<file path="config.mk">
export PLATFORM = asap7
export DESIGN_NAME = femto_bus_fabric
export DESIGN_NICKNAME = d
export VERILOG_FILES = /design/src/rtl/femto_bus_pkg.sv /design/src/rtl/femto_addr_decode.sv /design/src/rtl/femto_bus_fabric.sv
export SDC_FILE = /design/constraint.sdc
export NUM_CORES = 1
export LEC_CHECK = 0
export BUFFER_PORTS_ARGS = -buffer_cell BUFx2_ASAP7_75t_R
export CORE_ASPECT_RATIO = 1.4
export CORE_MARGIN = 2
export CORE_UTILIZATION = 23
export CORNER = TC
export CTS_BUF_LIST = BUFx8_ASAP7_75t_R
export DETAILED_ROUTE_END_ITERATION = 10
export GPL_ROUTABILITY_DRIVEN = 1
export GPL_TIMING_DRIVEN = 0
export SKIP_LAST_GASP = 1
export SYNTH_ARGS = -nofsm -noshare
export SYNTH_HDL_FRONTEND = slang
export SYNTH_SLANG_ARGS = --single-unit
export TNS_END_PERCENT = 1
</file>
<file path="constraint.sdc">
# times in ps, capacitances in fF
create_clock -name clk -period 295 [get_ports clk]
set_input_delay 29.5 -clock clk [delete_from_list [all_inputs] [get_ports clk]]
set_output_delay 29.5 -clock clk [all_outputs]
set_load 2 [all_outputs]
</file>
<file path="src/rtl/femto_bus_pkg.sv">
// femto_bus_pkg: shared constants, state encoding and sizing helper for the femto bus fabric
package femto_bus_pkg;
  localparam logic [31:0] ERR_DATA = 32'hDEAD_BEEF;
  typedef enum logic [1:0] {IDLE, RD_WAIT, WR_WAIT} state_t;
  function automatic int clog2_min1(input int n);
    return n > 1 ? $clog2(n) : 1;
  endfunction
endpackage

</file>
<file path="src/rtl/femto_addr_decode.sv">
// femto_addr_decode: priority tag match of an address field, lowest index wins, default on miss
module femto_addr_decode import femto_bus_pkg::*; #(
  parameter int N = 4,
  parameter int FW = 16,
  parameter logic [N*FW-1:0] TAGS = '0,
  parameter int DEFAULT_IDX = 0,
  localparam int IW = clog2_min1(N)
) (
  input  logic [FW-1:0] field,
  output logic [IW-1:0] sel
);
  always_comb begin
    sel = IW'(DEFAULT_IDX);
    for (int i = N - 1; i >= 0; i--)
      if (field == TAGS[i*FW +: FW]) sel = IW'(i);
  end
endmodule

</file>
<file path="src/rtl/femto_bus_fabric.sv">
// femto_bus_fabric: decoded strobe fan-out, busy merge, timeout abort and error capture for N slaves
module femto_bus_fabric import femto_bus_pkg::*; #(
  parameter int NSLAVES = 4,
  parameter int DATA_W = 32,
  parameter int SEL_HI = 31,
  parameter int SEL_LO = 16,
  parameter logic [NSLAVES*(SEL_HI-SEL_LO+1)-1:0] SLAVE_TAGS = {16'h0001, 16'h0040, 16'h0000, 16'h0000},
  parameter int DEFAULT_SLAVE = 0,
  parameter int TIMEOUT = 255
) (
  input  logic                      clk,
  input  logic                      resetn,
  input  logic [31:0]               mem_addr,
  input  logic [DATA_W-1:0]         mem_wdata,
  input  logic [DATA_W/8-1:0]       mem_wmask,
  input  logic                      mem_rstrb,
  output logic [DATA_W-1:0]         mem_rdata,
  output logic                      mem_rbusy,
  output logic                      mem_wbusy,
  output logic [NSLAVES-1:0]        s_rd,
  output logic [NSLAVES-1:0]        s_wr,
  output logic [DATA_W-1:0]         s_wdata,
  input  logic [NSLAVES*DATA_W-1:0] s_rdata,
  input  logic [NSLAVES-1:0]        s_rbusy,
  input  logic [NSLAVES-1:0]        s_wbusy,
  output logic                      err_valid,
  output logic [31:0]               err_addr,
  input  logic                      err_clr
);
  localparam int IW = clog2_min1(NSLAVES);
  localparam int CW = clog2_min1(TIMEOUT + 1);
  localparam int FW = SEL_HI - SEL_LO + 1;
  state_t state, state_nx;
  logic [IW-1:0] sel, sel_q;
  logic [31:0] addr_q;
  logic [CW-1:0] cnt, cnt_nx;
  logic abort_q, issue, wr_req, waiting, busy_sel, timeout;
  femto_addr_decode #(
    .N(NSLAVES), .FW(FW), .TAGS(SLAVE_TAGS), .DEFAULT_IDX(DEFAULT_SLAVE)
  ) u_dec (
    .field(mem_addr[SEL_HI:SEL_LO]),
    .sel  (sel)
  );
  assign s_wdata = mem_wdata;
  // resetn gates issue so strobes drop immediately while reset is held
  always_comb begin
    wr_req = |mem_wmask;
    issue = resetn && state == IDLE && (wr_req || mem_rstrb);
    waiting = state != IDLE;
    busy_sel = state == WR_WAIT ? s_wbusy[sel_q] : s_rbusy[sel_q];
    timeout = (TIMEOUT != 0) && waiting && busy_sel && cnt == CW'(TIMEOUT);
    s_wr = issue && wr_req ? NSLAVES'(1) << sel : '0;
    s_rd = issue && !wr_req ? NSLAVES'(1) << sel : '0;
    mem_rbusy = state == RD_WAIT && busy_sel && !timeout;
    mem_wbusy = state == WR_WAIT && busy_sel && !timeout;
    state_nx = issue ? (wr_req ? WR_WAIT : RD_WAIT) : waiting && (!busy_sel || timeout) ? IDLE : state;
    cnt_nx = issue || !waiting || !busy_sel || timeout ? '0 : cnt + 1'b1;
    mem_rdata = abort_q ? DATA_W'(ERR_DATA) : s_rdata[sel_q*DATA_W +: DATA_W];
  end
  always_ff @(posedge clk or negedge resetn) begin
    if (!resetn) begin
      state <= IDLE;
      sel_q <= IW'(DEFAULT_SLAVE);
      addr_q <= '0;
      cnt <= '0;
      abort_q <= 1'b0;
      err_valid <= 1'b0;
      err_addr <= '0;
    end else begin
      state <= state_nx;
      cnt <= cnt_nx;
      if (issue) begin
        sel_q <= sel;
        addr_q <= mem_addr;
        abort_q <= 1'b0;
      end else if (timeout) abort_q <= 1'b1;
      // a fresh timeout overrides a same-cycle clear and re-captures the address
      if (timeout && (!err_valid || err_clr)) begin
        err_valid <= 1'b1;
        err_addr <= addr_q;
      end else if (err_clr) err_valid <= 1'b0;
    end
  end
endmodule
</file>
Word-level counts from Yosys, hierarchy flattened --
Index checks and enable logic that the tools add are counted.
Word-level totals: flip-flop bits (word level) 78, bits of input ports 208, output and inout bits 107, word-level logic and storage cells 65
Cells by class: $add $sub $neg 1, order comparisons 1, equality and inequality tests 5, shift operators 2, muxes and demuxes 19, reductions and logical operators 30
Operators with widths (number):
- $shiftx 128x8->32 | 1
- $mux 32 | 1
- $eq 16x1->1 const B | 1
- $eq 16x7->1 const B | 1
- $logic_not 16->1 | 1
- $logic_and 1x1->1 | 12
- $mux 2 | 6
- $add 8x1->8 const B | 1
- $eq 8x8->1 const B | 1
- $mux 4 | 2
- $mux 8 | 1
- $reduce_bool 2->1 | 4
- $mux 1 | 7
- $logic_or 1x1->1 | 6
- $logic_not 1->1 | 5
- $bmux 1 s2 | 2
- $reduce_or 4->1 | 1
- $shl 1x2->4 const A | 1
- $lt 2x3->1 const B | 1
- $eq 2x1->1 const B | 1
- $eq 2x2->1 const B | 1
- $logic_not 2->1 | 1

Depth between registers and ports, before layout --
Gate-level depths: netlist of run 1.
depth after elaboration 9, depth in mapped cells 8, depth with buffers taken out 5

Cells and area by module --
A second synthesis of run 1 with hierarchy kept.
Unflattened totals: cells, all modules 654, area, all modules 79.213 um^2
By module, submodules not included:
- femto_bus_fabric | instances 1, cells each 645, area an instance 78.178 um^2, sequential area each 29.568 um^2
- femto_addr_decode | instances 1, cells each 9, area an instance 1.035 um^2, sequential area each 0.000 um^2

Worst setup path after synthesis of run 1 --
Ideal clock, no wire load.
path kind register -> register, start register cnt[0], end register err_addr[31], setup time 18.8 ps, arrival time 288.6 ps, data required time 276.2 ps, path slack -12.4 ps, stages on the path, launching flop included 8, clock period less this slack 307.4 ps, path through DFFASRHQNx1 > OR5x1 > BUFx3 > NOR3x2 > AND3x1 > BUFx2 > AO221x1 > OA21x2
Between the ends: cells in the longest elaborated chain, start to end 3
RTL lines:
- start, declared | RTL line femto_bus_fabric.sv:36 | logic [CW-1:0] cnt, cnt_nx;
- start signal, assigned | RTL line femto_bus_fabric.sv:71 | cnt <= cnt_nx;
- $eq 8x8->1 | RTL line femto_bus_fabric.sv:51 | timeout = (TIMEOUT != 0) && waiting && busy_sel && cnt == CW'(TIMEOUT);
- $logic_and 1x1->1 | RTL line femto_bus_fabric.sv:51
- $logic_and 1x1->1 | RTL line femto_bus_fabric.sv:78 | if (timeout && (!err_valid || err_clr)) begin
- end signal, assigned | RTL line femto_bus_fabric.sv:80 | err_addr <= addr_q;
- end, declared | RTL line femto_bus_fabric.sv:27 | output logic [31:0] err_addr,
Every way passes these cells. A chain may end at the register's enable or synchronous reset.

Final worst setup path of run 1 --
start register sel_q[0], end output port mem_rdata[14]
Between the ends: cells in the longest elaborated chain, start to end 2
RTL lines:
- start, declared | RTL line femto_bus_fabric.sv:34 | logic [IW-1:0] sel, sel_q;
- start signal, assigned | RTL line femto_bus_fabric.sv:63 | sel_q <= IW'(DEFAULT_SLAVE);
- start signal, assigned | RTL line femto_bus_fabric.sv:73 | sel_q <= sel;
- $shiftx 128x8->32 | RTL line femto_bus_fabric.sv:58 | mem_rdata = abort_q ? DATA_W'(ERR_DATA) : s_rdata[sel_q*DATA_W +: DATA_W];
- $mux 32 | RTL line femto_bus_fabric.sv:58
- end, declared | RTL line femto_bus_fabric.sv:17 | output logic [DATA_W-1:0] mem_rdata,
Every way passes these cells.

==> results of run 1 <==
logic make-up after synthesis:
group / count (synthesis) / share of synthesized area
other cells: 2 / 0.00111
simple gates: 153 / 0.174
buf+inv: 205 / 0.147
flops: 78 / 0.374
compound gates: 213 / 0.300
xor+xnor: 2 / 0.00405
worst min path at each step:
stage                      start          to  slack, ps  cells after the start
floorplan                 resetn     abort_q          8                      0
CTS                 mem_addr[12]  addr_q[12]          9                      3
detailed placement        resetn  addr_q[14]         52                      1
global route        mem_addr[12]  addr_q[12]          9                      3
global placement         err_clr   err_valid         60                      3
finish              mem_addr[10]  addr_q[10]         10                      3
worst min-delay path, cell delays in order:
cell	delay [ps]
BUFx2	15
AND2x2	19
AO21x1	17
cells in the final DEF, fill, tap and decap left out, types with 4 or more instances in the layout:
cell	n
BUFx4f	6
BUFx8	9
NAND2x1	55
DFFASRHQNx1	78
OR4x1	5
AND2x2	52
TIEHIx1	78
AO21x1	52
BUFx6f	13
AND4x1	6
BUFx3	19
OR2x2	14
OR3x1	4
AND3x1	8
OAI21x1	27
OA211x2	59
INVx1	126
BUFx2	337
OA21x2	38
AO221x1	32
metrics by stage:
step	area [µm²]	util	hold slack, ps	setup slack, ps	TNS, ps
2_1_floorplan	82.8	-	8.34	-6.63	-201
3_3_place_gp	108	0.320	59.8	-134	-7000
3_5_place_dp	108	0.321	52.0	-69.4	-4412
4_1_cts	112	0.333	9.19	-52.5	-2736
5_1_grt	113	0.335	8.75	-52.0	-2896
6_report	113	0.335	10.3	-42.6	-2278
Yosys cell counts:
library cell / n / area share
BUFx6f: 3 / 0.0055
OA21x2: 38 / 0.049
AND4x1: 6 / 0.0077
OR3x1: 4 / 0.0044
NOR2x1: 2 / 0.0022
NOR3x2: 1 / 0.0037
XOR2x2: 2 / 0.0041
AND4x2: 1 / 0.0015
NAND2x1: 55 / 0.061
BUFx3: 4 / 0.0044
OR5x1: 1 / 0.0015
AO21x1: 52 / 0.057
AOI22x1: 1 / 0.0018
OR4x1: 5 / 0.0064
AND2x2: 54 / 0.060
AOI21x1: 1 / 0.0015
OR2x2: 14 / 0.015
OAI21x1: 27 / 0.040
TIELOx1: 1 / 0.00055
AO32x1: 2 / 0.0029
AO22x1: 1 / 0.0017
AND3x1: 10 / 0.011
TIEHIx1: 1 / 0.00055
BUFx2: 74 / 0.068
INVx2: 1 / 0.00074
AO221x1: 32 / 0.059
DFFASRHQNx1: 78 / 0.37
INVx1: 123 / 0.068
OA211x2: 59 / 0.087
what timing repair did:
item | CTS | global route
hold buffers | 3 | 0
setup endpoints to repair | 97 | 79
gates resized for setup | 39 | 11
endpoints found under the hold margin | 39 | 0
pin swaps | 3 | 2
gates cloned | 1 | 0
setup buffers | 7 | 5
registers in the layout (all words and copies together), names as in the netlist:
register and count:
err_valid 1, cnt 8, state 2, sel_q 2, err_addr 32, addr_q 32
abort_q 1
routing by layer:
layer | GRT usage | wire length [µm] | vias up | part of all wire
M1 | - | - | 2828 | -
M2 | 0.150 | 1130 | 3926 | 0.37
M3 | 0.125 | 1270 | 582 | 0.41
M4 | 0.0494 | 568 | 78 | 0.19
M5 | 0.0159 | 91 | 0 | 0.030
M6 | 0 | 0 | 0 | 0
M7 | 0 | 0 | - | 0
power groups by stage:
stage / logic (mW) / clock network [mW] / registers (mW)
after floorplan: 0.457 / 0 / 0.367
after global placement: 0.648 / 0 / 0.372
after detailed placement: 0.651 / 0 / 0.372
after CTS: 0.687 / 0.226 / 0.362
after global routing: 0.724 / 0.236 / 0.364
final: 0.689 / 0.224 / 0.360
area by class of cell:
type                    count  share of cell area
clock buffers               9              0.0140
plain buffers              80              0.0636
repair buffers            297               0.198
tie cells                  80              0.0310
flip-flops and latches     78               0.262
inverters                 124              0.0486
multi-input cells         368               0.338
well taps                 160              0.0414
clock inverters             7             0.00362
==> out/results.tsv, run 1 <==
metric	value	unit
outcome	finished, violations left	
violations	setup timing	
vias_per_cell	6.16	
via_count	7414	
fin_crit_sh	1.14	
crit_path_end_kind	output port	
ys.warnings.count	1	
die_h	25.9	µm
seq_area_frac_synth	0.374	
fp-row-count	80	
relSlewSlack	0.413	
clkPwrFrac	0.176	
grt_overflow_total	0	
path_common_cell	BUFx6f	
yosys.cell_types.count	29	
hpwl	2590	µm
h-tree-depth	3	
slew_violations	0	
synthCells	653	
cts_buffers	9	
cp.required	266	ps
leakage	92.2	nW
crit_family	buffers and inverters	
port_buffers	280	
grt_max_degree	41	
antenna_left	0	
finalSetupViolCount	79	
crit_chain	BUFx6f -> BUFx6f -> AND2x2 -> AO21x1 -> OR2x2 -> OA211x2 -> BUFx2	
drive_gt1_frac	0.541	
worstReg2RegEnd	err_addr[14]	
hp-class	input port to flip-flop	
p_int	0.786	mW
grt_pass1_wl	4390	µm
gp_congestion	0.575	
crit_path_max_fanout	10	
grt_pass1_vias	6890	
combPwrFrac	0.541	
path_depth	7	
worstSetupStartpoint	sel_q[0]	
hold_viol	0	
initial_utilization	0.235	
ir_drop	2980	µV
crit_buf_inv	3	
syn_avg_cell_area	0.121	µm²
pin_count	315	
diodes	0	
clock_sinks	78	
drt_iter0_markers	263	
cts_buffer_depth	2	
finalWirelength	3060	µm
fill_cells	1765	
worst_setup_path_start_kind	flip-flop	
fin_nets	1246	
power.density	11300	nW/µm²
ys_ff_latch	78	
setup_slack	-42.6	ps
rsz0062_at_grt	yes	
wire_per_inst	2.54	µm
p_switching	0.486	mW
syn2layout_area_growth	42.5	%
syn_area	79.2	µm²
core	337	µm²
crit_arrival	308	ps
path_clk_slew	18	ps
fin_cells	1203	
dr.pass1.iters	5	
seqPwrFrac	0.283	
clock_latency	55	ps
cts_tree	done	
grtUsageTotal	0.0691	
critical-path-max-stage-delay	72	ps
power	1.27	mW
drcViolationCount	0	
rr_startpoint	cnt[1]	
crit_type	flip-flop to output port	
crit_slowest_cell	DFFASRHQNx1	
multi_input_area	38.1	µm²
max_freq	2.96	GHz
seq_area	29.6	µm²
place_inst	1172	
period_minus_slack	338	ps
cts_root_buf	BUFx8	
worst_slew_pin_slew	188	ps
r2r_slack	-31	ps
die_area	511	µm²
switching_share	0.382	
r2r_cells	7	
clock_skew	3.82	ps
max_cap_violations	0	
die_w	19.7	µm
cp-endpoint	mem_rdata[14]	
Note: power is estimated with default switching activity, not from simulation.
==> run 2: changes to the inputs <==
--- a/config.mk
+++ b/config.mk
@@ -6,7 +6,7 @@
 export NUM_CORES = 1
 export LEC_CHECK = 0
 export BUFFER_PORTS_ARGS = -buffer_cell BUFx2_ASAP7_75t_R
-export CORE_ASPECT_RATIO = 1.4
+export CORE_ASPECT_RATIO = 1.1
 export CORE_MARGIN = 2
 export CORE_UTILIZATION = 23
 export CORNER = TC
@@ -14,6 +14,7 @@
 export DETAILED_ROUTE_END_ITERATION = 10
 export GPL_ROUTABILITY_DRIVEN = 1
 export GPL_TIMING_DRIVEN = 0
+export SETUP_SLACK_MARGIN = 5.0
 export SKIP_LAST_GASP = 1
 export SYNTH_ARGS = -nofsm -noshare
 export SYNTH_HDL_FRONTEND = slang
==> out/results.tsv, run 2 (same netlist as run 1, synthesis figures left out) <==
metric	value	unit
rsz0062_at_grt	yes	
cts_root_buf	BUFx8	
crit_path_max_fanout	10	
max_cap_violations	0	
dr.pass1.iters	4	
worstReg2RegEnd	err_addr[17]	
crit_slowest_cell	DFFASRHQNx1	
layout_commonest_cell	BUFx2	
clock_skew	3.63	ps
fp-row-count	71	
drt_iter0_markers	165	
core	337	µm²
wire_per_inst	2.60	µm
cts_tree	done	
grt_overflow_total	0	
violations	setup timing	
hold_viol	0	
power.density	11500	nW/µm²
cts_buffer_depth	2	
syn2layout_area_growth	41.4	%
fin_crit_sh	1.19	
worstSetupStartpoint	sel_q[0]	
path_clk_slew	20	ps
clock_latency	55	ps
vias_per_cell	6.51	
period_minus_slack	351	ps
leakage	91.0	nW
grtUsageTotal	0.0694	
die_h	23.5	µm
outcome	finished, violations left	
grt_pass1_vias	6803	
worst_slew_pin_slew	197	ps
crit_chain	BUFx6f -> BUFx3 -> BUFx6f -> BUFx3 -> OA211x2 -> OAI21x1 -> BUFx2	
cp.required	266	ps
die_w	21.7	µm
relSlewSlack	0.384	
finalSetupViolCount	76	
pin_count	315	
cts_buffers	9	
worst_setup_path_start_kind	flip-flop	
crit_arrival	321	ps
gp_congestion	0.596	
via_count	7686	
cp-endpoint	mem_rdata[9]	
drcViolationCount	0	
crit_type	flip-flop to output port	
drive_gt1_frac	0.541	
reg_top3	addr_q: 32 flops, err_addr: 32 flops, cnt: 8 flops	
die_area	509	µm²
h-tree-depth	3	
clock_sinks	78	
r2r_slack	-31	ps
critical-path-max-stage-delay	73	ps
hp-class	input port to flip-flop	
slew_violations	0	
initial_utilization	0.235	
ir_drop	2610	µV
power	1.29	mW
diodes	0	
finalWirelength	3070	µm
grt_max_degree	45	
crit_path_end_kind	output port	
port_buffers	280	
hpwl	2560	µm
rr_startpoint	cnt[1]	
finalSetupTns	-2649	ps
antenna_left	0	
setup_slack	-55.9	ps
fin_nets	1241	
max_freq	2.85	GHz
final_cell_mix	BUFx2, INVx1, DFFASRHQNx1, TIEHIx1, OA211x2	
grt_pass1_wl	4380	µm
r2r_cells	7	
## run 2: layout make-up
type                       instances  area (µm²)
buffer                            80        6.85
clock buffer                      10        1.75
clock inverter                     6       0.554
fill                            1722         226
inverter                         124        5.48
multi-input combinational        368        38.2
sequential                        78        29.6
tap                              142        4.14
tie                               80        3.50
timing repair buffer             292        21.9
## run 2: report_power, final
group | switching, mW | internal (mW) | total, mW
combinational | 0.346 | 0.334 | 0.680
sequential | 0.0284 | 0.333 | 0.361
clock | 0.125 | 0.126 | 0.251
## run 2: worst min-delay path by stage
stage / startpoint / to / slack (ps) / cells after the start
3_5_place_dp: resetn / addr_q[14] / 48 / 1
5_1_grt: mem_addr[8] / addr_q[8] / 6 / 3
6_report: mem_addr[8] / addr_q[8] / 8 / 3
3_3_place_gp: err_clr / err_valid / 59 / 3
4_1_cts: mem_addr[8] / addr_q[8] / 8 / 3
2_1_floorplan: resetn / abort_q / 8 / 0
## run 2: per-layer routing
layer / wire length, µm / track usage
M6: 2 / 0
M2: 1110 / 0.152
M4: 569 / 0.0518
M5: 111 / 0.0168
M7: 0 / 0
M3: 1270 / 0.123
## run 2: what timing repair did
item	in CTS	in global routing
pin swaps	2	2
gates resized for setup	33	3
setup endpoints to repair	88	85
hold buffers	3	0
setup buffers	4	3
gates cloned	1	0
endpoints found under the hold margin	35	0
## run 2: critical path: cells and delay by family (launching register included)
kind / cells / cell delay, ps
buf+inv: 5 / 138
compound gates: 2 / 53
flops: 1 / 73
## run 2: through the flow
| stage | hold slack, ps | cells | setup slack, ps | area (µm²) | util |
|---|---|---|---|---|---|
| 6_report | 7.98 | 1180 | -55.9 | 112 | 0.332 |
| 5_1_grt | 5.91 | 1180 | -65.9 | 112 | 0.332 |
| 4_1_cts | 8.34 | 1178 | -67.0 | 112 | 0.331 |
| 3_5_place_dp | 48.0 | 1154 | -70.9 | 108 | 0.319 |
| 3_3_place_gp | 59.2 | 1153 | -133 | 107 | 0.318 |
| 2_1_floorplan | 8.34 | 731 | -6.63 | 82.8 | - |
==> run 3: changes to the inputs <==
--- a/config.mk
+++ b/config.mk
@@ -5,7 +5,7 @@
 export SDC_FILE = /design/constraint.sdc
 export NUM_CORES = 1
 export LEC_CHECK = 0
-export BUFFER_PORTS_ARGS = -buffer_cell BUFx2_ASAP7_75t_R
+export BUFFER_PORTS_ARGS = -buffer_cell BUFx3_ASAP7_75t_R
 export CORE_ASPECT_RATIO = 1.1
 export CORE_MARGIN = 2
 export CORE_UTILIZATION = 23
==> out/results.tsv, run 3 (same netlist as run 1, synthesis figures left out) <==
metric	value	unit
crit_path_end_kind	output port	
antenna_left	0	
period_minus_slack	345	ps
crit_buf_inv	3	
violations	setup timing	
clock_latency	54	ps
pin_count	315	
grtUsageTotal	0.0701	
r2r_slack	-31	ps
setup_slack	-49.9	ps
pre_cts_slack	-72.2	ps
cp.required	266	ps
gp_congestion	0.598	
rr_startpoint	cnt[1]	
worstReg2RegEnd	err_addr[24]	
holdPathStages	3	
worst_setup_path_start_kind	flip-flop	
die_h	23.5	µm
fin_crit_sh	1.17	
worst_slew_pin_slew	215	ps
ir_drop	2980	µV
hold_viol	0	
crit_path_max_fanout	5	
crit_type	flip-flop to output port	
cts_buffers	9	
die_w	21.7	µm
drcViolationCount	0	
rsz0062_at_grt	yes	
hpwl	2550	µm
outcome	finished, violations left	
max_freq	2.90	GHz
clock_sinks	78	
wire_per_inst	2.63	µm
grt_pass1_vias	6784	
fp-row-count	71	
layout_commonest_cell	BUFx3	
final_cell_mix	BUFx3, INVx1, DFFASRHQNx1, TIEHIx1, BUFx2	
utilization	0.343	
relSlewSlack	0.327	
syn2layout_area_growth	46.1	%
fill_cells	1697	
critical-path-max-stage-delay	72	ps
power.density	11400	nW/µm²
max_cap_violations	0	
seq_area	29.6	µm²
finalWirelength	3110	µm
diodes	0	
crit_chain	BUFx6f -> AND2x4 -> AO21x1 -> AO22x2 -> BUFx12f -> AND2x4 -> AND3x4 -> BUFx6f	
hold-path-endpoint	addr_q[8]	
core	337	µm²
reg_top3	addr_q: 32 flops, err_addr: 32 flops, cnt: 8 flops	
wirelength_m2	1170	µm
hp-class	input port to flip-flop	
via_count	7689	
power	1.32	mW
crit_arrival	315	ps
cts_buffer_depth	2	
path_clk_slew	19	ps
die_area	509	µm²
cts_root_buf	BUFx8	
drive_gt1_frac	0.542	
min_from	mem_addr[8]	
finalSetupViolCount	72	
grt_max_degree	80	
grt_pass1_wl	4440	µm
crit_slowest_cell	DFFASRHQNx1	
leakage	101	nW
crit_family	flip-flops	
drt_iter0_markers	213	
slew_violations	0	
multi_input_area	38.2	µm²
fin_nets	1243	
vias_per_cell	6.51	
h-tree-depth	3	
grt_overflow_total	0	
clock_skew	3.28	ps
dr.pass1.iters	4	
initial_utilization	0.235	
cts_tree	done	
dr_wl_m4	544	µm
port_buffers	280	
r2r_cells	7	
dr_wl_m3	1280	µm
==> run 3: tightest hold or removal path, delay by kind of cell <==
family / cells / cell delay, ps
buf+inv: 1 / 13
simple gates: 1 / 18
compound gates: 1 / 17
==> run 3: power by group <==
group	total, mW	internal [mW]	switching [mW]	leakage [nW]
clock	0.240	0.115	0.125	2.84
combinational	0.719	0.371	0.349	86.1
sequential	0.361	0.333	0.0284	12.0
total	1.32	0.819	0.502	101
==> run 3: how the worst max path moves through the flow <==
stage                  start           to  slack (ps)  cells after the start
detailed placement    resetn      s_wr[0]         -72                      6
CTS                 sel_q[0]    mem_rbusy         -66                      9
global route        sel_q[0]    mem_rbusy         -64                      8
floorplan             cnt[1]  err_addr[0]          -7                      7
global placement      resetn      s_wr[0]         -74                      6
finish              sel_q[0]    mem_rbusy         -50                      8
==> run 3: per-layer routing <==
metal  share of wire  up-vias  GRT usage
M7                 0        -          0
M6                 0        0          0
M5             0.036        2     0.0177
M4              0.17      102     0.0523
M3              0.41      662      0.122
M2              0.38     4101      0.155
M1                 -     2822          -
==> run 3: stage by stage <==
stage          instance area, µm²  std cells  TNS (ps)  hold WS [ps]
3_3_place_gp                  111       1153     -4530          57.6
2_1_floorplan                82.8        731      -201          8.34
6_report                      116       1182     -2463          7.82
5_1_grt                       116       1182     -3356          6.80
4_1_cts                       115       1175     -3135          7.12
3_5_place_dp                  111       1153     -4682          58.5
==> run 3: final cells by class <==
cell class,instances,share of cell area
Timing Repair Buffer,294,0.222
Sequential cell,78,0.256
Inverter,124,0.0474
Tie cell,80,0.0303
Tap cell,142,0.0358
Multi-Input combinational cell,368,0.330
Buffer,80,0.0595
Clock buffer,9,0.0136
Clock inverter,7,0.00517
==> run 3: what timing repair did <==
action,in CTS,in global routing
pin swaps,2,2
resized for setup,33,6
setup buffers,4,2
gates cloned,1,0
endpoints found under the setup margin,113,112
hold buffers,1,6
hold endpoints to repair,1,12
